$ cat src/rtl/monitor_pkg.sv
// Shared constants for the monitor tint pipeline: rendering modes and luma weights.
package monitor_pkg;

    // Rendering modes selectable through mode_req / reported on mode_active.
    typedef enum logic [1:0] {
        MODE_COLOUR = 2'd0,
        MODE_GREEN  = 2'd1,
        MODE_AMBER  = 2'd2,
        MODE_GREY   = 2'd3
    } mode_t;

    // Luma weights. They sum to 2^LUMA_SHIFT, so (WR*R + WG*G + WB*B) >> LUMA_SHIFT
    // never exceeds the channel maximum and needs no saturation.
    localparam int WR         = 5;
    localparam int WG         = 9;
    localparam int WB         = 2;
    localparam int LUMA_SHIFT = 4;

endpackage

$ cat src/rtl/tint_luma.sv
// Stage-1 weighted luma sum S = WR*R + WG*G + WB*B, registered.
module tint_luma
    import monitor_pkg::*;
#(
    parameter int CW = 3
) (
    input  logic          clk,
    input  logic          reset_n,
    input  logic [CW-1:0] r,
    input  logic [CW-1:0] g,
    input  logic [CW-1:0] b,
    output logic [CW+4:0] sum
);

    // Five extra bits hold 16*(2^CW-1) without overflow.
    localparam int SW = CW + 5;

    logic [SW-1:0] sum_c;

    // Weighted sum computed at full sum width.
    always_comb begin
        sum_c = SW'(WR) * SW'(r) + SW'(WG) * SW'(g) + SW'(WB) * SW'(b);
    end

    // Register the sum alongside the other stage-1 registers.
    always_ff @(posedge clk or negedge reset_n) begin
        if (!reset_n) begin
            sum <= '0;
        end else begin
            sum <= sum_c;
        end
    end

endmodule

$ cat src/rtl/monitor_tint_pipe.sv
// Two-stage RGB to monitor rendering pipeline (colour/green/amber/grey) with
// delayed syncs and frame-boundary mode switching.
module monitor_tint_pipe
    import monitor_pkg::*;
#(
    parameter int CW          = 3,
    parameter int SYNC_SWITCH = 1,
    parameter int MODE_RST    = 0
) (
    input  logic          clk,
    input  logic          reset_n,
    input  logic [CW-1:0] ri,
    input  logic [CW-1:0] gi,
    input  logic [CW-1:0] bi,
    input  logic          hsync_n_i,
    input  logic          vsync_n_i,
    input  logic [1:0]    mode_req,
    output logic [CW-1:0] ro,
    output logic [CW-1:0] go,
    output logic [CW-1:0] bo,
    output logic          hsync_n_o,
    output logic          vsync_n_o,
    output logic [1:0]    mode_active
);

    localparam logic [1:0] MODE_RST_V = 2'(MODE_RST);

    // Stage-1 registers
    logic [CW-1:0] r1, g1, b1;
    logic          hs1, vs1;
    logic [CW+4:0] s1;

    // Frame-boundary detection
    logic v_prev;

    // Stage-2 combinational mapping
    logic [CW-1:0] y;
    logic [CW+1:0] y3;
    logic [CW-1:0] ro_c, go_c, bo_c;

    tint_luma #(.CW(CW)) u_luma (
        .clk     (clk),
        .reset_n (reset_n),
        .r       (ri),
        .g       (gi),
        .b       (bi),
        .sum     (s1)
    );

    // Stage 1: raw colour and syncs travel alongside the luma sum.
    always_ff @(posedge clk or negedge reset_n) begin
        if (!reset_n) begin
            r1  <= '0;
            g1  <= '0;
            b1  <= '0;
            hs1 <= 1'b1;
            vs1 <= 1'b1;
        end else begin
            r1  <= ri;
            g1  <= gi;
            b1  <= bi;
            hs1 <= hsync_n_i;
            vs1 <= vsync_n_i;
        end
    end

    // Mode control: switch at the vsync falling edge, or every cycle when unsynchronised.
    always_ff @(posedge clk or negedge reset_n) begin
        if (!reset_n) begin
            v_prev      <= 1'b1;
            mode_active <= MODE_RST_V;
        end else begin
            v_prev <= vsync_n_i;
            if (SYNC_SWITCH != 0) begin
                if (v_prev && !vsync_n_i) begin
                    mode_active <= mode_req;
                end
            end else begin
                mode_active <= mode_req;
            end
        end
    end

    // Luma and per-mode tint mapping; the weight total makes Y fit CW bits.
    always_comb begin
        y    = CW'(s1 >> LUMA_SHIFT);
        y3   = (CW + 2)'(y) * (CW + 2)'(3);
        ro_c = r1;
        go_c = g1;
        bo_c = b1;
        case (mode_t'(mode_active))
            MODE_GREEN: begin
                ro_c = y >> 2;
                go_c = y;
                bo_c = y >> 3;
            end
            MODE_AMBER: begin
                ro_c = y;
                go_c = CW'(y3 >> 2);
                bo_c = '0;
            end
            MODE_GREY: begin
                ro_c = y;
                go_c = y;
                bo_c = y;
            end
            default: begin
                ro_c = r1;
                go_c = g1;
                bo_c = b1;
            end
        endcase
    end

    // Stage 2: registered outputs and delayed syncs.
    always_ff @(posedge clk or negedge reset_n) begin
        if (!reset_n) begin
            ro        <= '0;
            go        <= '0;
            bo        <= '0;
            hsync_n_o <= 1'b1;
            vsync_n_o <= 1'b1;
        end else begin
            ro        <= ro_c;
            go        <= go_c;
            bo        <= bo_c;
            hsync_n_o <= hs1;
            vsync_n_o <= vs1;
        end
    end

endmodule

$ cat config.mk
export PLATFORM = ihp-sg13g2
export DESIGN_NAME = monitor_tint_pipe
export DESIGN_NICKNAME = d
export VERILOG_FILES = /design/src/rtl/monitor_pkg.sv /design/src/rtl/tint_luma.sv /design/src/rtl/monitor_tint_pipe.sv
export SDC_FILE = /design/constraint.sdc
export NUM_CORES = 1
export LEC_CHECK = 0
export BUFFER_PORTS_ARGS = -buffer_cell sg13g2_buf_2
export CAP_MARGIN = 5
export CORE_MARGIN = 20
export CORE_UTILIZATION = 50
export CTS_BUF_LIST = sg13g2_buf_4 sg13g2_buf_8
export DETAILED_ROUTE_END_ITERATION = 8
export GPL_ROUTABILITY_DRIVEN = 0
export GPL_TIMING_DRIVEN = 0
export MAX_ROUTING_LAYER = Metal4
export PLACE_DENSITY = 0.72
export SYNTH_ARGS = -nofsm -noshare
export SYNTH_HDL_FRONTEND = slang
export SYNTH_SLANG_ARGS = --single-unit
$ cat constraint.sdc
create_clock -name clk -period 3.4 [get_ports clk]
set_clock_uncertainty 0.2 [all_clocks]
set_input_delay 0.85 -clock clk [delete_from_list [all_inputs] [get_ports clk]]
set_output_delay 0.85 -clock clk [all_outputs]
set_load 0.02 [all_outputs]
=== Yosys cells after proc, flatten, opt, wreduce, memory -nomap -nowiden ===
Index checks and enable logic that the tools add are counted.

* $add $sub $neg: 2
* Multipliers: 3
* Divide/modulo/power cells: 0
* $lt $le $gt $ge: 0
* Equality and inequality tests: 3
* Shift operators: 0
* Mux-type cells: 3
* Bitwise logic cells: 0
* Reductions and logical operators: 5

{| class="wikitable"
|+ Operator list
! cell !! number
|-
| 3-bit one-hot mux with 2 select lines || 3
|-
| 6-bit by 7-bit adder with 7-bit output || 1
|-
| 7-bit by 4-bit adder with 7-bit output || 1
|-
| 4-bit by 3-bit multiplier with 7-bit output, first input constant || 1
|-
| 3-bit by 3-bit multiplier with 6-bit output, first input constant || 1
|-
| 2-bit OR reduction || 3
|-
| 3-bit by 2-bit multiplier with 5-bit output, second input constant || 1
|-
| 2-bit == test, second input constant || 2
|-
| 2-bit by 1-bit == test with 1-bit output, second input constant || 1
|-
| 1-bit logical AND || 1
|-
| 1-bit zero test || 1
|}

* Flip-flop bits (word level): 31
* Latch bits: 0
* Bits in writable memories: 0
* Bits in read-only memories: 0
* Input bits: 15
* Output and inout port bits: 13
* Word-level logic and storage cells: 28
* Memories: 0

=== Depth between registers and ports, before layout ===
* Word-level depth: 3
* Depth in mapped cells: 8
* Depth with buffers taken out: 7

=== Cells and area by module ===
Synthesis repeated with hierarchy kept, for this count alone.

* Cell total of the unflattened synthesis: 167
* Area, all modules: 2973.5 sq um

{| class="wikitable"
|+ By module, submodules not included
! module !! instances !! cells an instance !! area an instance (sq um) !! seq. area each (sq um)
|-
| monitor_tint_pipe || 1 || 64 || 1554.7 || 1175.7
|-
| tint_luma || 1 || 103 || 1418.8 || 342.9
|}

=== Least setup slack after synthesis ===
OpenSTA, ideal clock, no wires.

* Path kind: in2reg
* Start point: input port gi[0]
* End point: register u_luma.sum[6]
* Library setup time: 117 ps
* Arrival time: 1711 ps
* Data required time: 3083 ps
* Path slack: 1372 ps
* Stages on the path: 7
* Path buffers: 1
* Cell sequence: buf_8 xnor2_1 xnor2_1 xnor2_1 mux2_2 o21ai_1 a21o_1

* Longest elaborated chain between the ends: 3

{| class="wikitable"
|+ Ends and longest elaborated chain
! what !! line !! RTL
|-
| start, declared || monitor_tint_pipe.sv:13 || <nowiki>input logic [CW-1:0] gi,</nowiki>
|-
| 4-bit by 3-bit multiplier with 7-bit output || tint_luma.sv:22 || <nowiki>sum_c = SW'(WR) * SW'(r) + SW'(WG) * SW'(g) + SW'(WB) * SW'(b);</nowiki>
|-
| 6-bit by 7-bit adder with 7-bit output || tint_luma.sv:22 ||
|-
| 7-bit by 4-bit adder with 7-bit output || tint_luma.sv:22 ||
|-
| net u_luma.sum_c[6] || tint_luma.sv:18 || <nowiki>logic [SW-1:0] sum_c;</nowiki>
|-
| end signal, assigned || tint_luma.sv:30 || <nowiki>sum <= sum_c;</nowiki>
|-
| end, declared || tint_luma.sv:12 || <nowiki>output logic [CW+4:0] sum</nowiki>
|}

The timed path passes the listed nets, and every way through them passes these cells.
A chain may end at the register's enable or synchronous reset.

=== Final worst setup path ===
* Start point: input port gi[2]
* End point: register u_luma.sum[6]

The elaborated chain is that of the path after synthesis.

==> flow_metrics.py <==
metrics = {
    "floorplanning": {
        "taps": 0,
        "die_w_um": 110,
        "start_util": 0.544,
        "ios": 28,
        "coreArea_um2": 4470,
        "die_height_um": 110,
        "die_area_um2": 12000,
        "row_count": 17,
    },
    "final_layout": {
        "multi_input_area_um2": 922,
        "drive_gt1_frac": 0.221,
        "n_fill_cell": 224,
        "final_nets": 197,
        "diodes": 0,
        "fin_area_um2": 2850,
        "regArea_um2": 1320,
        "area_growth_pct": 17.2,
    },
    "clock_network": {
        "cts_resized": 0,
        "clk-insertion-delay-late_ns": 0.19,
        "root_buffer": "buf_4",
        "htree_levels": 2,
        "path_clk_slew_ns": 0.05,
        "cts_buffer_depth": 2,
        "cts_tree": "built",
        "holdBufCountCts": 0,
        "cts_setup_buffers": 0,
        "cts.sinks": 27,
        "cts_buffers": 5,
    },
    "hold_path": {
        "hold_class": "flip-flop to flip-flop",
    },
    "power_and_ir_drop": {
        "leakage_nw": 119,
        "intPower_w": 0.000595,
        "power.switching_w": 0.000145,
        "seq_power_share": 0.662,
        "pwr-share-clk": 0.153,
        "vdd_ir_drop_max_v": 0.00160,
        "switching_share": 0.196,
        "p_per_area_nw_per_um2": 260,
        "combPwrFrac": 0.185,
    },
    "worst_setup_path": {
        "path_class": "input pin to flip-flop",
        "critPathRequiredTime_ns": 3.27,
        "end_kind": "flip-flop",
        "cp.arrival_ns": 2.08,
        "rrSetupSlack_ns": 2.26,
        "cp_max_fo": 8,
        "start_kind": "input pin",
    },
    "grt": {
        "grt-ovfl-total": 0,
        "grt_pass1_vias": 1080,
        "grt_pass1_wl_mm": 6.33,
        "grt_use_total": 0.0662,
        "grt_max_degree": 9,
        "grt_antenna_before_repair": 0,
    },
    "detailed_routing": {
        "drt-total-wl_mm": 3.85,
        "wire_per_inst_um": 21.3,
        "vias_per_cell": 6.01,
        "wl_metal2_mm": 2.11,
        "num_vias": 1088,
        "dr.pass1.iters": 4,
        "wl_metal4_um": 239,
        "postRouteAntennaNets": 0,
        "drcViolationCount": 0,
        "drtIter0Drc": 82,
        "wl_metal3_mm": 1.50,
    },
    "synth": {
        "syn_nets": 150,
        "netlist_instances": 135,
        "synth_xor_area_frac": 0.0477,
        "seq_area_frac_synth": 0.544,
        "synthesis.area_um2": 2430,
        "synth.distinct_cells": 24,
        "synth-compound-area-share": 0.166,
        "synth_seq_cells": 27,
        "yosysWarningCount": 1,
        "synth-simple-area-share": 0.149,
        "synth.avg_cell_area_um2": 18.0,
        "synth_comb_area_leader": "compound AO/OA/AOI/OAI gates",
        "synthMuxAreaShare": 0.0157,
    },
    "timing": {
        "drv_fanout": 0,
        "worstMarginPinSlew_ns": 0.218,
        "whs_ns": 0.00153,
        "slew_headroom": 0.913,
        "fmax_mhz": 454,
        "setup_viol": 0,
        "tns_ns": 0,
        "fin_crit_ns": 2.20,
        "finalMaxSlewViolations": 0,
        "rsz0062_at_grt": "no",
        "period_share": 0.647,
        "final_hold_viol_count": 0,
    },
    "placed_design": {
        "port_buffers": 27,
        "place_hpwl_mm": 3.14,
        "postPlaceCellArea_um2": 2770,
    },
    "job": {
        "cap_violations": 0,
    },
    "status": {
        "status": "complete, no violations",
    },
}
[per-layer routing]
metal | vias up | global-route usage | part of all wire
Metal1 | 579 | - | -
Metal2 | 469 | 0.127 | 0.55
Metal3 | 40 | 0.0677 | 0.39
Metal4 | 0 | 0.00355 | 0.062
Metal5 | - | - | 0
[layout by cell type, fill, tap and decap left out, drive strengths merged, types with 5 or more instances in the layout]
master / Yosys / routed
a21o: 5 / 5
nand2: 8 / 8
xnor2: 6 / 6
buf: 7 / 52
o21ai: 15 / 15
nor2: 7 / 7
dfrbpq: 27 / 27
a21oi: 11 / 11
a22oi: 7 / 7
and2: 7 / 7
inv: 10 / 11
[path summary, 6_finish.rpt]
path / depth (start not counted) / end / start
setup / recovery: 10 / u_luma.sum[6] / gi[2]
hold / removal: 0 / hsync_n_o / hs1
setup reg to reg: 5 / go[1] / mode_active[1]
hold reg to reg: 0 / hsync_n_o / hs1
max in group asynchronous: 3 / r1[0] / reset_n
min in group asynchronous: 3 / mode_active[0] / reset_n
[sequential cells by signal (all words and copies together) (netlist names), 2 cells and up]
register / cells
r1: 3
ro: 3
bo: 3
u_luma.sum: 3
go: 3
mode_active: 2
g1: 3
b1: 3
[power groups by stage]
stage               logic (W)  clock network [W]  registers (W)
finish               0.000137           0.000113       0.000490
global placement     0.000129                  0       0.000496
CTS                  0.000139           0.000118       0.000490
global route         0.000151           0.000128       0.000493
floorplan           0.0000691                  0       0.000511
detailed placement   0.000138                  0       0.000495
[cell usage after synthesis (all sizes together)]
cell type | n | area (um^2)
nand2b | 3 | 27.2
o21ai | 15 | 136
xnor2 | 6 | 87.1
nand2 | 8 | 58.1
and2 | 7 | 63.5
or2 | 4 | 38.1
nor3 | 4 | 36.3
buf | 7 | 134
nor2 | 7 | 50.8
inv | 10 | 54.4
a221oi | 2 | 29.0
a21o | 5 | 63.5
nand3b | 4 | 50.8
a22oi | 7 | 75.9
dfrbpq | 27 | 1320
nand3 | 3 | 27.2
nand4 | 1 | 10.9
xor2 | 2 | 29.0
mux2 | 2 | 38.1
a21oi | 11 | 99.8
[critical path: stages]
cell and delay [ns]:
buf_2 0.07, buf_8 0.07, buf_1 0.15, inv_1 0.12
xnor2_1 0.17, a221oi_1 0.12, a21oi_1 0.06, mux2_2 0.18
o21ai_1 0.15, a21o_1 0.14
[cell families after synthesis]
family	count (synthesis)
buf+inv	17
mux	2
simple gates	41
xor+xnor	8
flops	27
compound gates	40
[through the flow]
| stage | cells | setup WS [ns] | total power [W] | util |
|---|---|---|---|---|
| 6_report | 181 | 1.20 | 0.000741 | 0.637 |
| 5_1_grt | 181 | 1.07 | 0.000772 | 0.637 |
| 4_1_cts | 181 | 1.22 | 0.000746 | 0.637 |
| 3_5_place_dp | 175 | 1.02 | 0.000633 | 0.620 |
| 3_3_place_gp | 162 | 1.19 | 0.000624 | 0.599 |
| 2_1_floorplan | 135 | 1.37 | 0.000580 | - |
[area by class of cell]
cell class                 instances  area share
clock buffer                       5      0.0255
buffer                             7      0.0471
inverter                          10      0.0191
multi-input combinational         91       0.323
clock inverter                     1     0.00191
sequential                        27       0.464
timing repair buffer              40       0.119
(Power assumes the default switching activity.)
